==> src/rtl/alu_hilo_seq_muldiv_if.sv <==
// Issue / move-to / result bundle between decode-EX and the HI/LO multiply-divide engine.
interface alu_hilo_seq_muldiv_if #(parameter int DATA_W = 32);
    logic              start;
    logic [1:0]        op;
    logic [DATA_W-1:0] data1;
    logic [DATA_W-1:0] data2;
    logic              wr_hi;
    logic              wr_lo;
    logic [DATA_W-1:0] wr_data;
    logic              busy;
    logic              done;
    logic              divz;
    logic [DATA_W-1:0] hi;
    logic [DATA_W-1:0] lo;

    modport master (
        output start, op, data1, data2, wr_hi, wr_lo, wr_data,
        input  busy, done, divz, hi, lo
    );

    modport slave (
        input  start, op, data1, data2, wr_hi, wr_lo, wr_data,
        output busy, done, divz, hi, lo
    );
endinterface

==> src/rtl/alu_hilo_seq_muldiv.sv <==
// Radix-2 iterative multiply/divide engine owning the architectural HI/LO pair.
// The divide datapath is present only when ALU_HILO_SEQ_DIV_EN is defined.
module alu_hilo_seq_muldiv #(
    parameter int DATA_W = 32
) (
    input  logic                 clock,
    input  logic                 reset_n,
    alu_hilo_seq_muldiv_if.slave bus
);
    typedef enum logic [1:0] {IDLE = 2'd0, LOAD = 2'd1, RUN = 2'd2, FIX = 2'd3} state_t;

    localparam logic [DATA_W-1:0]   ZERO_W   = {DATA_W{1'b0}};
    localparam logic [DATA_W-1:0]   ONE_W    = DATA_W'(1);
    localparam logic [DATA_W-1:0]   CNT_INIT = DATA_W'(DATA_W - 1);
    localparam logic [2*DATA_W-1:0] ONE_2W   = (2*DATA_W)'(1);

    state_t              state_r;
    logic [1:0]          op_r;
    logic                sgn1_r;
    logic                sgn2_r;
    logic [DATA_W-1:0]   opa_r;
    logic [DATA_W-1:0]   opb_r;
    logic [2*DATA_W-1:0] acc_r;
    logic [DATA_W-1:0]   cnt_r;
    logic [DATA_W-1:0]   hi_r;
    logic [DATA_W-1:0]   lo_r;
    logic                busy_r;
    logic                done_r;
    logic                divz_r;

    logic [DATA_W:0]     mul_sum_s;
    logic [2*DATA_W-1:0] mul_next_s;
    logic [2*DATA_W-1:0] prod_s;
    logic [DATA_W-1:0]   res_hi_s;
    logic [DATA_W-1:0]   res_lo_s;
    logic                res_wr_s;
    logic                res_dz_s;
`ifdef ALU_HILO_SEQ_DIV_EN
    logic [DATA_W:0]     rem_sh_s;
    logic [DATA_W+1:0]   diff_s;
    logic [2*DATA_W-1:0] div_next_s;
`endif

    function automatic logic [DATA_W-1:0] neg_w(input logic [DATA_W-1:0] v, input logic en);
        if (en) neg_w = ~v + ONE_W;
        else    neg_w = v;
    endfunction

    function automatic logic [2*DATA_W-1:0] neg_2w(input logic [2*DATA_W-1:0] v, input logic en);
        if (en) neg_2w = ~v + ONE_2W;
        else    neg_2w = v;
    endfunction

    // Single-step datapath for shift-add / restoring divide, plus sign-fixed final results.
    always_comb begin
        mul_sum_s = {1'b0, acc_r[2*DATA_W-1:DATA_W]};
        if (acc_r[0]) mul_sum_s = {1'b0, acc_r[2*DATA_W-1:DATA_W]} + {1'b0, opa_r};
        else          mul_sum_s = {1'b0, acc_r[2*DATA_W-1:DATA_W]};
        mul_next_s = {mul_sum_s, acc_r[DATA_W-1:1]};
        prod_s     = neg_2w(acc_r, sgn1_r ^ sgn2_r);
        res_hi_s   = prod_s[2*DATA_W-1:DATA_W];
        res_lo_s   = prod_s[DATA_W-1:0];
        res_wr_s   = 1'b1;
        res_dz_s   = 1'b0;
`ifdef ALU_HILO_SEQ_DIV_EN
        // Partial remainder shifted left with the next dividend bit; a clear top bit of diff means it fits.
        rem_sh_s = {acc_r[2*DATA_W-1:DATA_W], acc_r[DATA_W-1]};
        diff_s   = {1'b0, rem_sh_s} - {2'b00, opb_r};
        if (!diff_s[DATA_W+1]) div_next_s = {diff_s[DATA_W-1:0], acc_r[DATA_W-2:0], 1'b1};
        else                   div_next_s = {rem_sh_s[DATA_W-1:0], acc_r[DATA_W-2:0], 1'b0};
        if (op_r[1]) begin
            if (opb_r == ZERO_W) begin
                res_hi_s = neg_w(opa_r, sgn1_r);
                res_lo_s = {DATA_W{1'b1}};
                res_dz_s = 1'b1;
            end else begin
                res_hi_s = neg_w(acc_r[2*DATA_W-1:DATA_W], sgn1_r);
                res_lo_s = neg_w(acc_r[DATA_W-1:0], sgn1_r ^ sgn2_r);
                res_dz_s = 1'b0;
            end
        end else begin
            res_dz_s = 1'b0;
        end
`else
        if (op_r[1]) res_wr_s = 1'b0;
        else         res_wr_s = 1'b1;
`endif
    end

    // Control FSM, operand/accumulator state and the architectural HI/LO registers.
    always_ff @(posedge clock or negedge reset_n) begin
        if (!reset_n) begin
            state_r <= IDLE;
            op_r    <= 2'b00;
            sgn1_r  <= 1'b0;
            sgn2_r  <= 1'b0;
            opa_r   <= ZERO_W;
            opb_r   <= ZERO_W;
            acc_r   <= {2*DATA_W{1'b0}};
            cnt_r   <= ZERO_W;
            hi_r    <= ZERO_W;
            lo_r    <= ZERO_W;
            busy_r  <= 1'b0;
            done_r  <= 1'b0;
            divz_r  <= 1'b0;
        end else begin
            done_r <= 1'b0;
            if (!busy_r) begin
                if (bus.wr_hi) hi_r <= bus.wr_data;
                if (bus.wr_lo) lo_r <= bus.wr_data;
            end
            case (state_r)
                IDLE: begin
                    if (bus.start) begin
                        op_r   <= bus.op;
                        sgn1_r <= bus.op[0] & bus.data1[DATA_W-1];
                        sgn2_r <= bus.op[0] & bus.data2[DATA_W-1];
                        opa_r  <= neg_w(bus.data1, bus.op[0] & bus.data1[DATA_W-1]);
                        opb_r  <= neg_w(bus.data2, bus.op[0] & bus.data2[DATA_W-1]);
                        divz_r <= 1'b0;
`ifdef ALU_HILO_SEQ_DIV_EN
                        busy_r  <= 1'b1;
                        state_r <= LOAD;
`else
                        // Divides are acknowledged without running: straight to FIX with busy low.
                        if (bus.op[1]) begin
                            state_r <= FIX;
                        end else begin
                            busy_r  <= 1'b1;
                            state_r <= LOAD;
                        end
`endif
                    end
                end
                LOAD: begin
                    if (op_r[1]) acc_r <= {ZERO_W, opa_r};
                    else         acc_r <= {ZERO_W, opb_r};
                    cnt_r   <= CNT_INIT;
                    state_r <= RUN;
                end
                RUN: begin
`ifdef ALU_HILO_SEQ_DIV_EN
                    if (op_r[1]) acc_r <= div_next_s;
                    else         acc_r <= mul_next_s;
`else
                    acc_r <= mul_next_s;
`endif
                    if (cnt_r == ZERO_W) state_r <= FIX;
                    else                 cnt_r   <= cnt_r - ONE_W;
                end
                FIX: begin
                    if (res_wr_s) begin
                        hi_r <= res_hi_s;
                        lo_r <= res_lo_s;
                    end
                    divz_r  <= res_dz_s;
                    busy_r  <= 1'b0;
                    done_r  <= 1'b1;
                    state_r <= IDLE;
                end
                default: begin
                    state_r <= IDLE;
                    busy_r  <= 1'b0;
                end
            endcase
        end
    end

    assign bus.busy = busy_r;
    assign bus.done = done_r;
    assign bus.divz = divz_r;
    assign bus.hi   = hi_r;
    assign bus.lo   = lo_r;
endmodule

==> src/flat_wrapper.sv <==
// flat-port wrapper written by rule: the top's interface ports become plain ports
module alu_hilo_seq_muldiv_flat 
#(
    parameter int DATA_W = 32
)
  (clock, reset_n, bus_start, bus_op, bus_data1, bus_data2, bus_wr_hi, bus_wr_lo, bus_wr_data, bus_busy, bus_done, bus_divz, bus_hi, bus_lo);
  alu_hilo_seq_muldiv_if #(.DATA_W(DATA_W)) bus_i ();
  input  logic clock;
  input  logic reset_n;
  input wire logic [$bits(bus_i.start)-1:0] bus_start;
  input wire logic [$bits(bus_i.op)-1:0] bus_op;
  input wire logic [$bits(bus_i.data1)-1:0] bus_data1;
  input wire logic [$bits(bus_i.data2)-1:0] bus_data2;
  input wire logic [$bits(bus_i.wr_hi)-1:0] bus_wr_hi;
  input wire logic [$bits(bus_i.wr_lo)-1:0] bus_wr_lo;
  input wire logic [$bits(bus_i.wr_data)-1:0] bus_wr_data;
  output wire logic [$bits(bus_i.busy)-1:0] bus_busy;
  output wire logic [$bits(bus_i.done)-1:0] bus_done;
  output wire logic [$bits(bus_i.divz)-1:0] bus_divz;
  output wire logic [$bits(bus_i.hi)-1:0] bus_hi;
  output wire logic [$bits(bus_i.lo)-1:0] bus_lo;
  assign bus_i.start = bus_start;
  assign bus_i.op = bus_op;
  assign bus_i.data1 = bus_data1;
  assign bus_i.data2 = bus_data2;
  assign bus_i.wr_hi = bus_wr_hi;
  assign bus_i.wr_lo = bus_wr_lo;
  assign bus_i.wr_data = bus_wr_data;
  assign bus_busy = bus_i.busy;
  assign bus_done = bus_i.done;
  assign bus_divz = bus_i.divz;
  assign bus_hi = bus_i.hi;
  assign bus_lo = bus_i.lo;
  alu_hilo_seq_muldiv #(.DATA_W(DATA_W)) u_core (.clock(clock), .reset_n(reset_n), .bus(bus_i));
endmodule
==> config.mk <==
export PLATFORM = asap7
export DESIGN_NAME = alu_hilo_seq_muldiv_flat
export DESIGN_NICKNAME = d
export VERILOG_FILES = /design/src/rtl/alu_hilo_seq_muldiv_if.sv /design/src/rtl/alu_hilo_seq_muldiv.sv /design/src/flat_wrapper.sv
export SDC_FILE = /design/constraint.sdc
export NUM_CORES = 1
export LEC_CHECK = 0
export ABC_AREA = 1
export BUFFER_PORTS_ARGS = -buffer_cell BUFx2_ASAP7_75t_R
export CAP_MARGIN = 10
export CORE_ASPECT_RATIO = 0.7
export CORE_MARGIN = 0.75
export CORE_UTILIZATION = 60
export CORNER = TC
export CTS_BUF_LIST = BUFx8_ASAP7_75t_R
export DETAILED_ROUTE_END_ITERATION = 8
export PLACE_DENSITY = 0.81
export SYNTH_ARGS = -nofsm -noshare
export SYNTH_HDL_FRONTEND = slang
export SYNTH_SLANG_ARGS = --single-unit
==> constraint.sdc <==
# times in ps, capacitances in fF
create_clock -name clock -period 760 [get_ports clock]
set_clock_uncertainty 20 [all_clocks]
set_input_delay 0 -clock clock [delete_from_list [all_inputs] [get_ports clock]]
set_output_delay 0 -clock clock [all_outputs]
set_load 1 [all_outputs]
==> results.md, run 1 <==
* Share of layout cells above drive strength 1 at 34.38%
* Hold-fix buffers, CTS at 523
* Simple-gate share of the synthesized area at 27.49%
* Crit. End Element: flip-flop
* DIE AREA at 541.4 µm²
* DR WL/cell at 2.523 µm
* Max Clk Rate at 1916 MHz
* Nets at 3,285
* Syn_area_per_cell at 0.1218 µm²
* 1st-pass router iterations at 4
* DP HPWL at 5805 µm
* Yosys warnings at 1
* Worst-Margin Slew at 344.8 ps
* Vias in the first global route at 22,894
* Vias/cell at 7.658
* DP Area at 303.4 µm²
* #FFs+latches synth at 231
* Period minus WS final at 522.0 ps
* Commonest cells post-synth: INVx1 (348), NAND2x1 (292), DFFASRHQNx1 (231)
* Class of the tightest hold or removal check: in -> reg
* Die X at 27.49 µm
* Reg2reg setup slack at 238 ps
* Main combinational cell family by area after synthesis: simple AND/OR/NAND/NOR gates
* Peak supply drop at 0.004744 V
* Status: finished with violations
* Synth Flop Type: DFFASRHQNx1
* CP max FO at 34
* Post-CTS repair timing setup buffer count at 0
* Fin crit share at 68.68%
* WHS Path Cells at 7
* First DRT Iteration DRCs at 668
* Placer Congestion at 0.6286
* H-Tree Depth at 1
* Global-route wire length before repair at 12,660 µm
* Root Driver: BUFx8
* Total track usage at 18.51%
* Post-synth top area cell: DFFASRHQNx1
* Post-synthesis sequential area ratio at 30.86%
* Maximum number of pins on one net before global-route repair at 120
* Leakage at 246.9 nW
* Routed wire length at 8503 µm
* Synthesis-to-finish area growth at 23.16%
* Synth Instances at 2,330
* Routed Antenna Nets at 0
* CP required at 814 ps
* Share of synthesized registers carrying an async set or reset at 100.0%
* RSZ-0062 raised after global routing: false
* Total CTS buffers at 28
* WHS at -0.5207 ps
* XOR/XNOR Fraction of Synth Area at 5.539%
* Post-route cell area at 349.5 µm²
* Diode count at 0
* Hold_sp: bus_wr_data[24]
* Critical Path AT at 576 ps
* Max_cap viols at 0
* Die height at 19.69 µm
* Worst Hold End: u_core.bus.lo[24]
* Top-area cell type share of the netlist area at 30.86%
* Initial core utilization at 60.39%
* Worst R2R End: u_core.bus.hi[30]
* Worst setup SP type: flip-flop
* Worst R2R Start: u_core.sgn2_r
* Total power at 0.003158 W
* Slew Viols, Final at 39
* Clock Latency Late Sink at 90 ps
* Drt drc at 0
* Setup CP Type: reg -> reg
* Final Hold Fails at 1
* Distinct cell type count after synthesis at 40
* Top post-synthesis cells by area: DFFASRHQNx1 (31%), NAND2x1 (9.0%), NOR2x1 (6.7%)
* I/O Buffers at 168
* Clock slew at reported path FFs at 17 ps
* Grt ovf at 0
* Vias at 25,808
* Headroom to the max-slew limit at -7.757%
* Pwr dens at 9036 nW/µm²
* Total negative slack at 0 ps
* # IOs at 170
* Adder-cell area share of the yosys netlist at 0.2569%
* # rows at 67
* Core Region at 469.9 µm²
* Complex-gate fraction of the synthesized area at 27.26%
* Most common cell in the netlist: INVx1
* CTS tree: done
* Failing checks: negative hold slack, max-slew violations
* Clock buffer depth at 3
* Mapped cell area at 283.7 µm²
* Setup violators final at 0
* R2r worst-path depth at 10
* Num Clock Sinks at 231
through the flow:
stage	setup WS (ps)	std cells	utilization, %
2_1_floorplan	385.0	2560	-
3_3_place_gp	293.8	2795	64.57
3_5_place_dp	283.9	2795	64.57
4_1_cts	252.1	3369	74.28
5_1_grt	230.1	3370	74.37
6_report	238.0	3370	74.37
power breakdown:
group | switching, W | internal [W]
clock | 0.000142 | 0.000165
sequential | 0.000224 | 0.000567
combinational | 0.00117 | 0.000891
total | 0.00153 | 0.00162
layout by cell type, fill, tap and decap left out, types with 3 or more instances in the layout:
master,instances
AND2x2,89
AND3x1,74
AND4x1,26
AND5x1,3
AO21x1,205
AO221x1,27
AO22x1,4
AO32x1,7
AOI21x1,147
AOI221x1,4
AOI22x1,15
BUFx2,689
BUFx3,12
BUFx8,37
DFFASRHQNx1,231
INVx1,354
INVx2,7
MAJx2,4
NAND2x1,292
NAND2x2,3
NAND3x1,42
NOR2x1,218
NOR3x1,19
OA211x2,32
OA21x2,98
OA22x2,5
OAI21x1,146
OAI22x1,16
OR2x2,16
OR3x1,31
OR4x1,6
TIEHIx1,231
XNOR2x2,36
XOR2x2,62
worst max-delay path, cell delays in order (launching register included):
cell and delay [ps]:
DFFASRHQNx1 67, XOR2x2 98, INVx2 101, AO21x1 52, NAND3x1 35, NOR3x1 27, OAI21x1 19, OAI21x1 14
BUFx2 21, NAND2x1 11, BUFx2 20
state kept, by name, indices dropped and copies added, names as in the netlist:
name and cells:
u_core.bus.hi 32, u_core.bus.lo 32, u_core.acc_r 64, u_core.op_r 1, u_core.cnt_r 32, u_core.sgn2_r 1, u_core.opb_r 32, u_core.state_r 2
u_core.bus.done 1, u_core.opa_r 32, u_core.sgn1_r 1, u_core.bus.busy 1
routing by layer:
| metal | global-route usage, % | wire, µm | vias to the layer above |
|---|---|---|---|
| M6 | 0 | 3 | 0 |
| M1 | - | - | 9111 |
| M7 | 0 | 0 | - |
| M4 | 6.708 | 1566 | 218 |
| M2 | 43.64 | 2638 | 13791 |
| M5 | 2.709 | 208 | 4 |
| M3 | 37.38 | 4086 | 2684 |
how the worst max path moves through the flow:
stage,from,end,cells past startpoint
final,u_core.sgn2_r,u_core.bus.hi[30],10
after CTS,u_core.sgn2_r,u_core.bus.hi[30],10
after global placement,u_core.sgn2_r,u_core.bus.lo[30],7
after detailed placement,u_core.sgn2_r,u_core.bus.lo[30],7
after global routing,u_core.sgn1_r,u_core.bus.hi[30],10
after floorplan,u_core.cnt_r[0],u_core.cnt_r[0],12
final cells by class:
cell class	instances	area, µm²
Tie cell	232	10.15
Fill cell	2070	120.4
Timing Repair Buffer	706	52.39
Inverter	348	15.27
Multi-Input combinational cell	1634	171.8
Sequential cell	231	87.57
Clock buffer	36	6.299
Tap cell	168	4.899
Clock inverter	15	1.094
logic make-up (layout without fill, tap and decap cells):
kind of cell | Yosys count | in the layout
AOI/OAI and AO/OA | 707 | 707
xor gates and xnor gates | 98 | 98
adders and majority gates | 5 | 5
buffers and inverters | 463 | 1105
DFF | 231 | 231
other | 2 | 232
and+or+nand+nor | 824 | 824
(Power assumes the default switching activity.)
==> run 2: changes to the inputs <==
Settings changed: ABC_AREA 1 to 0, PLACE_DENSITY 0.81 to 0.82.
Clock period 760 ps to 550 ps, I/O delays scaled along.
==> run 2 against run 1 <==
  * The flow now finishes without violations
  * Area after synthesis decreased by 8.9%
  * First-iteration DRC count increased by 28%
  * Global-route usage decreased by 0.36 points
  * Via count decreased by 8.8%
  * Core utilization increased by 0.60 points
  * Critical path type unchanged
==> results.md, run 2 <==
* Status: completed
* Peak supply drop at 0.005769 V
* RSZ-0062 raised after global routing: false
* M3 wire length at 3659 µm
* Commonest non-fill, non-tap cell in the layout: BUFx2
* Period minus WS final at 460.8 ps
* Slowest stage cell, crit path: DFFASRHQNx1
* Routed wire length at 7747 µm
* Class of the tightest hold or removal check: in -> reg
* # rows at 64
* Nets at 2,853
* #FFs+latches synth at 231
* Synthesis-to-finish area growth at 24.26%
* Grt ovf at 0
* Setup CP Type: reg -> reg
* Post-synthesis sequential area ratio at 33.89%
* CP dominant cell by count: AND4x1
* Total power at 0.004799 W
* Fin crit share at 83.77%
* H-Tree Depth at 1
* Die X at 26.30 µm
* Post-route cell area at 321.1 µm²
* Most flop-heavy register: u_core.acc_r
* Vias/cell at 8.119
* Final Hold Fails at 0
* Initial core utilization at 60.33%
* CP peak stage delay at 73 ps
* Yosys warnings at 1
* Slew Viols, Final at 0
* Vias in the first global route at 20,886
* 1st-pass router iterations at 4
* Pwr dens at 14,950 nW/µm²
* Crit-path cells: AND5x1, AND4x1, AND4x1, AND4x1, AND5x1, AO21x1, XNOR2x2, AO21x1, BUFx2
* Root Driver: BUFx8
* Share of layout cells above drive strength 1 at 46.81%
* Maximum number of pins on one net before global-route repair at 107
* Syn_area_per_cell at 0.1329 µm²
* Worst setup SP type: flip-flop
* Commonest cells after routing, fill and taps aside: BUFx2 (659), DFFASRHQNx1 (231), TIEHIx1 (231)
* Die height at 18.86 µm
* Vias at 23,538
* Fillers at 1,807
* Routed Antenna Nets at 0
* Max reg flops at 64
* First DRT Iteration DRCs at 855
* Leakage at 230.8 nW
* Top post-synthesis cells by area: DFFASRHQNx1 (34%), XNOR2x2 (6.6%), NAND2x1 (6.6%)
* Placer Congestion at 0.6414
* Max Clk Rate at 2170 MHz
* DIE AREA at 496.2 µm²
* Critical Path AT at 521 ps
* Drt drc at 0
* Most common cell in the netlist: DFFASRHQNx1
* Total track usage at 18.15%
* I/O Buffers at 168
* Post-synth top area cell: DFFASRHQNx1
* DP Area at 276.9 µm²
* Clock Latency Late Sink at 88 ps
* CP max FO at 7
* Synth Flop Type: DFFASRHQNx1
* CP required at 610 ps
* M2 Wirelength at 2350 µm
* Worst-Margin Slew at 276.7 ps
* Top-area cell type share of the netlist area at 33.89%
* Global-route wire length before repair at 11,540 µm
* Num Clock Sinks at 231
* CTS tree: done
* DP HPWL at 5005 µm
* # IOs at 170
* Mapped cell area at 258.4 µm²
* Synth Instances at 1,944
* Clock slew at reported path FFs at 16 ps
* Diode count at 0
* Clock buffer depth at 3
* Core Region at 428.3 µm²
* Total CTS buffers at 28
* Crit. End Element: flip-flop
* M4 Routed Length at 1425 µm
* Headroom to the max-slew limit at 13.52%
* Share of synthesized registers carrying an async set or reset at 100.0%
* Max_cap viols at 0
* DR WL/cell at 2.672 µm
* Setup violators final at 0
* Total negative slack at 0 ps
* Distinct cell type count after synthesis at 40
* Commonest cells post-synth: DFFASRHQNx1 (231), NAND2x1 (194), INVx1 (180)
[run 2: cell types whose count changed in the layout (fill, tap and decap cells not counted), moves of 34 or more]
cell | before | now
OR2x2 | 16 | 67
AO21x1 | 205 | 149
AND4x1 | 26 | 74
NAND3x1 | 42 | 7
AOI21x1 | 147 | 44
NOR2x1 | 218 | 37
AND2x2 | 89 | 55
OAI21x1 | 146 | 42
XNOR2x2 | 36 | 107
INVx1 | 354 | 185
NAND2x1 | 292 | 194
OA211x2 | 32 | 99
[run 2: layer usage]
| metal | GRT usage, % | part of all wire, % | up-vias |
|---|---|---|---|
| M1 | - | - | 8166 |
| M2 | 42.50 | 30 | 12465 |
| M3 | 35.08 | 47 | 2593 |
| M4 | 7.083 | 18 | 300 |
| M5 | 4.361 | 3.9 | 10 |
| M6 | 0 | 0.052 | 4 |
| M7 | 0.1354 | 0.10 | - |
[run 2: kinds of logic (layout without fill, tap and decap cells)]
kind of cell               after synthesis  in the layout  share of synthesized area (%)
and+or+nand+nor                        607            607                          21.78
buffers and inverters                  331            928                          7.312
xor gates and xnor gates               181            181                          11.24
DFF                                    231            231                          33.89
other                                    2            232                        0.03385
AOI/OAI and AO/OA                      576            576                          24.90
adders and majority gates               16             16                         0.8407
[run 2: worst paths after layout]
kind	slack (ps)	depth (start not counted)	endpoint	start
min	2	7	u_core.opa_r[23]	bus_data1[23]
min reg2reg	48	1	u_core.cnt_r[23]	u_core.cnt_r[23]
max in group asynchronous	370	8	u_core.opb_r[16]	reset_n
max reg2reg	89	9	u_core.bus.hi[28]	u_core.acc_r[2]
max	89	9	u_core.bus.hi[28]	u_core.acc_r[2]
min in group asynchronous	4	7	u_core.bus.lo[6]	reset_n
[run 2: critical path, delay by kind of cell (launching register included)]
family,cells,cell delay (ps)
simple gates,5,261
buf+inv,1,18
xor+xnor,1,35
compound gates,2,44
flops,1,73
[run 2: repair_timing]
item / in CTS / in global routing
setup endpoints to repair: 0 / 0
endpoints found under the hold margin: 305 / 9
hold buffers: 483 / 10
setup buffers: 0 / 0
[run 2: stage by stage]
step / setup slack (ps) / utilization, % / cells / hold slack [ps]
6_report: 89.24 / 74.97 / 2899 / 2.124
5_1_grt: 80.37 / 74.97 / 2899 / 0.3861
4_1_cts: 94.37 / 74.80 / 2889 / -31.17
3_5_place_dp: 96.42 / 64.65 / 2354 / -9.801
3_3_place_gp: 103.3 / 64.65 / 2354 / -9.842
2_1_floorplan: 131.2 / - / 2174 / -41.16
[run 2: where the power goes]
group	switching (W)	leakage, nW	internal, W	total [W]
clock	0.000192	10.9	0.000272	0.000464
sequential	0.000344	40.5	0.000813	0.00116
combinational	0.00151	179	0.00167	0.00318
[run 2: layout make-up]
type	count	area, µm²	share of cell area (%)
tie	232	10.15	3.160
clock buffer	44	7.698	2.397
sequential	231	87.57	27.27
multi-input combinational	1380	151.9	47.30
inverter	180	7.873	2.452
timing repair buffer	696	51.77	16.12
clock inverter	8	0.4374	0.1362
tap	128	3.732	1.162
==> run 3: changes to the inputs <==
Settings changed: CORE_UTILIZATION 60 to 56, PLACE_DENSITY 0.82 to 0.8.
Clock period 550 ps to 375 ps, I/O delays scaled along.
==> run 3 against run 2 <==
  * The flow now finishes with violations (negative setup slack)
  * Global-route usage is 0.66 points higher
  * Die area is 6.7% higher
  * Final cell count is 11% higher
  * Hold slack better by 2.9 ps
==> results.md, run 3 (synthesis results as in run 2) <==
* Status: finished with violations
* Failing checks: negative setup slack
* Total track usage at 18.81%
* Leakage at 267.5 nW
* Root Driver: BUFx8
* 1st-pass router iterations at 4
* Post-route cell area at 347.0 µm²
* Initial core utilization at 56.54%
* Placer Congestion at 0.6750
* Worst R2R Start: u_core.acc_r[32]
* DR WL/cell at 2.649 µm
* M3 wire length at 4041 µm
* Diode count at 0
* Synthesis-to-finish area growth at 34.26%
* Vias in the first global route at 22,375
* Core Region at 457.1 µm²
* Critical Path AT at 459 ps
* Worst-Margin Slew at 203.2 ps
* Total negative slack at -343.5 ps
* Clock buffer depth at 3
* Clock Latency Late Sink at 91 ps
* H-Tree Depth at 1
* Share of layout cells above drive strength 1 at 51.68%
* Clock slew at reported path FFs at 17 ps
* Crit. End Element: flip-flop
* Nets at 3,120
* Most flop-heavy register: u_core.acc_r
* Pwr dens at 21,950 nW/µm²
* Maximum number of pins on one net before global-route repair at 78
* Die X at 27.18 µm
* RSZ-0062 raised after global routing: true
* DP Area at 298.0 µm²
* Setup violators final at 27
* Max reg flops at 64
* Commonest non-fill, non-tap cell in the layout: BUFx2
* Drt drc at 0
* CTS tree: done
* Vias at 25,137
* Final Hold Fails at 0
* Grt ovf at 0
* Max_cap viols at 0
* Max Clk Rate at 2499 MHz
* DIE AREA at 529.2 µm²
* Headroom to the max-slew limit at 36.49%
* M4 Routed Length at 1706 µm
* Global-route wire length before repair at 12,500 µm
* CP max FO at 3
* First DRT Iteration DRCs at 777
* Slew Viols, Final at 0
* # rows at 66
* Vias/cell at 7.846
* Commonest cells after routing, fill and taps aside: BUFx2 (681), BUFx3 (242), DFFASRHQNx1 (231), TIEHIx1 (231), NAND2x1 (193)
* I/O Buffers at 168
* Total power at 0.007617 W
* Fin crit share at 106.7%
* Worst Setup Slack, final at -25.18 ps
* Total CTS buffers at 28
* # IOs at 170
* Period minus WS final at 400.2 ps
* Crit path from: u_core.acc_r[32]
* Hold_sp: bus_wr_data[19]
* Worst setup SP type: flip-flop
* DP HPWL at 5591 µm
* Class of the tightest hold or removal check: in -> reg
* CP required at 434 ps
* Setup CP Type: reg -> reg
* Peak supply drop at 0.008830 V
* Num Clock Sinks at 231
* Routed Antenna Nets at 0
* M2 Wirelength at 2450 µm
* Die height at 19.47 µm
* Routed wire length at 8487 µm
run 3: cell count changes in the layout (fill, tap and decap cells not counted), sizes merged:
cell,before,now
BUF,740,996
INV,188,198
CKINVDC,0,1
run 3: power by group:
part | internal, W | switching, W | leakage, nW
clock | 0.000310 | 0.000287 | 8.77
sequential | 0.00119 | 0.000310 | 40.5
combinational | 0.00292 | 0.00260 | 218
run 3: cell type report:
class	count	area (µm²)
clock inverter	19	1.283
timing repair buffer	963	76.71
inverter	180	7.888
clock buffer	33	5.774
sequential	231	87.57
tie	232	10.15
tap	166	4.841
fill	1842	110.1
multi-input combinational	1380	152.8
run 3: final timing paths:
| kind | end | slack (ps) | depth (start not counted) |
|---|---|---|---|
| min in group asynchronous | u_core.acc_r[62] | 10 | 7 |
| min reg2reg | u_core.opb_r[1] | 41 | 1 |
| min | u_core.bus.hi[19] | 5 | 7 |
| max | u_core.acc_r[55] | -25 | 10 |
| max in group asynchronous | u_core.bus.lo[15] | 201 | 8 |
| max reg2reg | u_core.acc_r[55] | -25 | 10 |
run 3: timing repair:
action / in CTS / in global routing
setup buffers: 13 / 28
endpoints found under the setup margin: 31 / 59
endpoints found under the hold margin: 365 / 0
pin swaps: 29 / 30
hold buffers: 517 / 0
run 3: worst max-delay path: stages, from the launching register on:
cell and delay [ps]:
DFFASRHQNx1 69, NOR2x2 19, FAx1 39, OAI21x1 22, AO221x1 43, AND4x1 27, NOR3x1 16, OA211x2 35
XNOR2x2 39, OR3x1 28, AO32x1 29
run 3: layer usage:
layer  track usage (%)  part of all wire [%]  up-vias
M7                   0                     0        -
M6                   0                     0        0
M5               4.104                   3.4        2
M4               7.948                    20      341
M3               37.10                    48     2863
M2               43.21                    29    13231
M1                   -                     -     8700
run 3: through the flow:
| step | util (%) | hold slack (ps) | std cells | setup WS (ps) |
|---|---|---|---|---|
| after floorplan | - | -41.16 | 2174 | -17.14 |
| after global placement | 65.19 | -0.01517 | 2596 | -12.57 |
| after detailed placement | 65.19 | -0.2553 | 2596 | -16.93 |
| after CTS | 75.34 | 0.2734 | 3178 | -18.30 |
| after global routing | 75.91 | 2.136 | 3204 | -29.67 |
| final | 75.91 | 5.037 | 3204 | -25.18 |
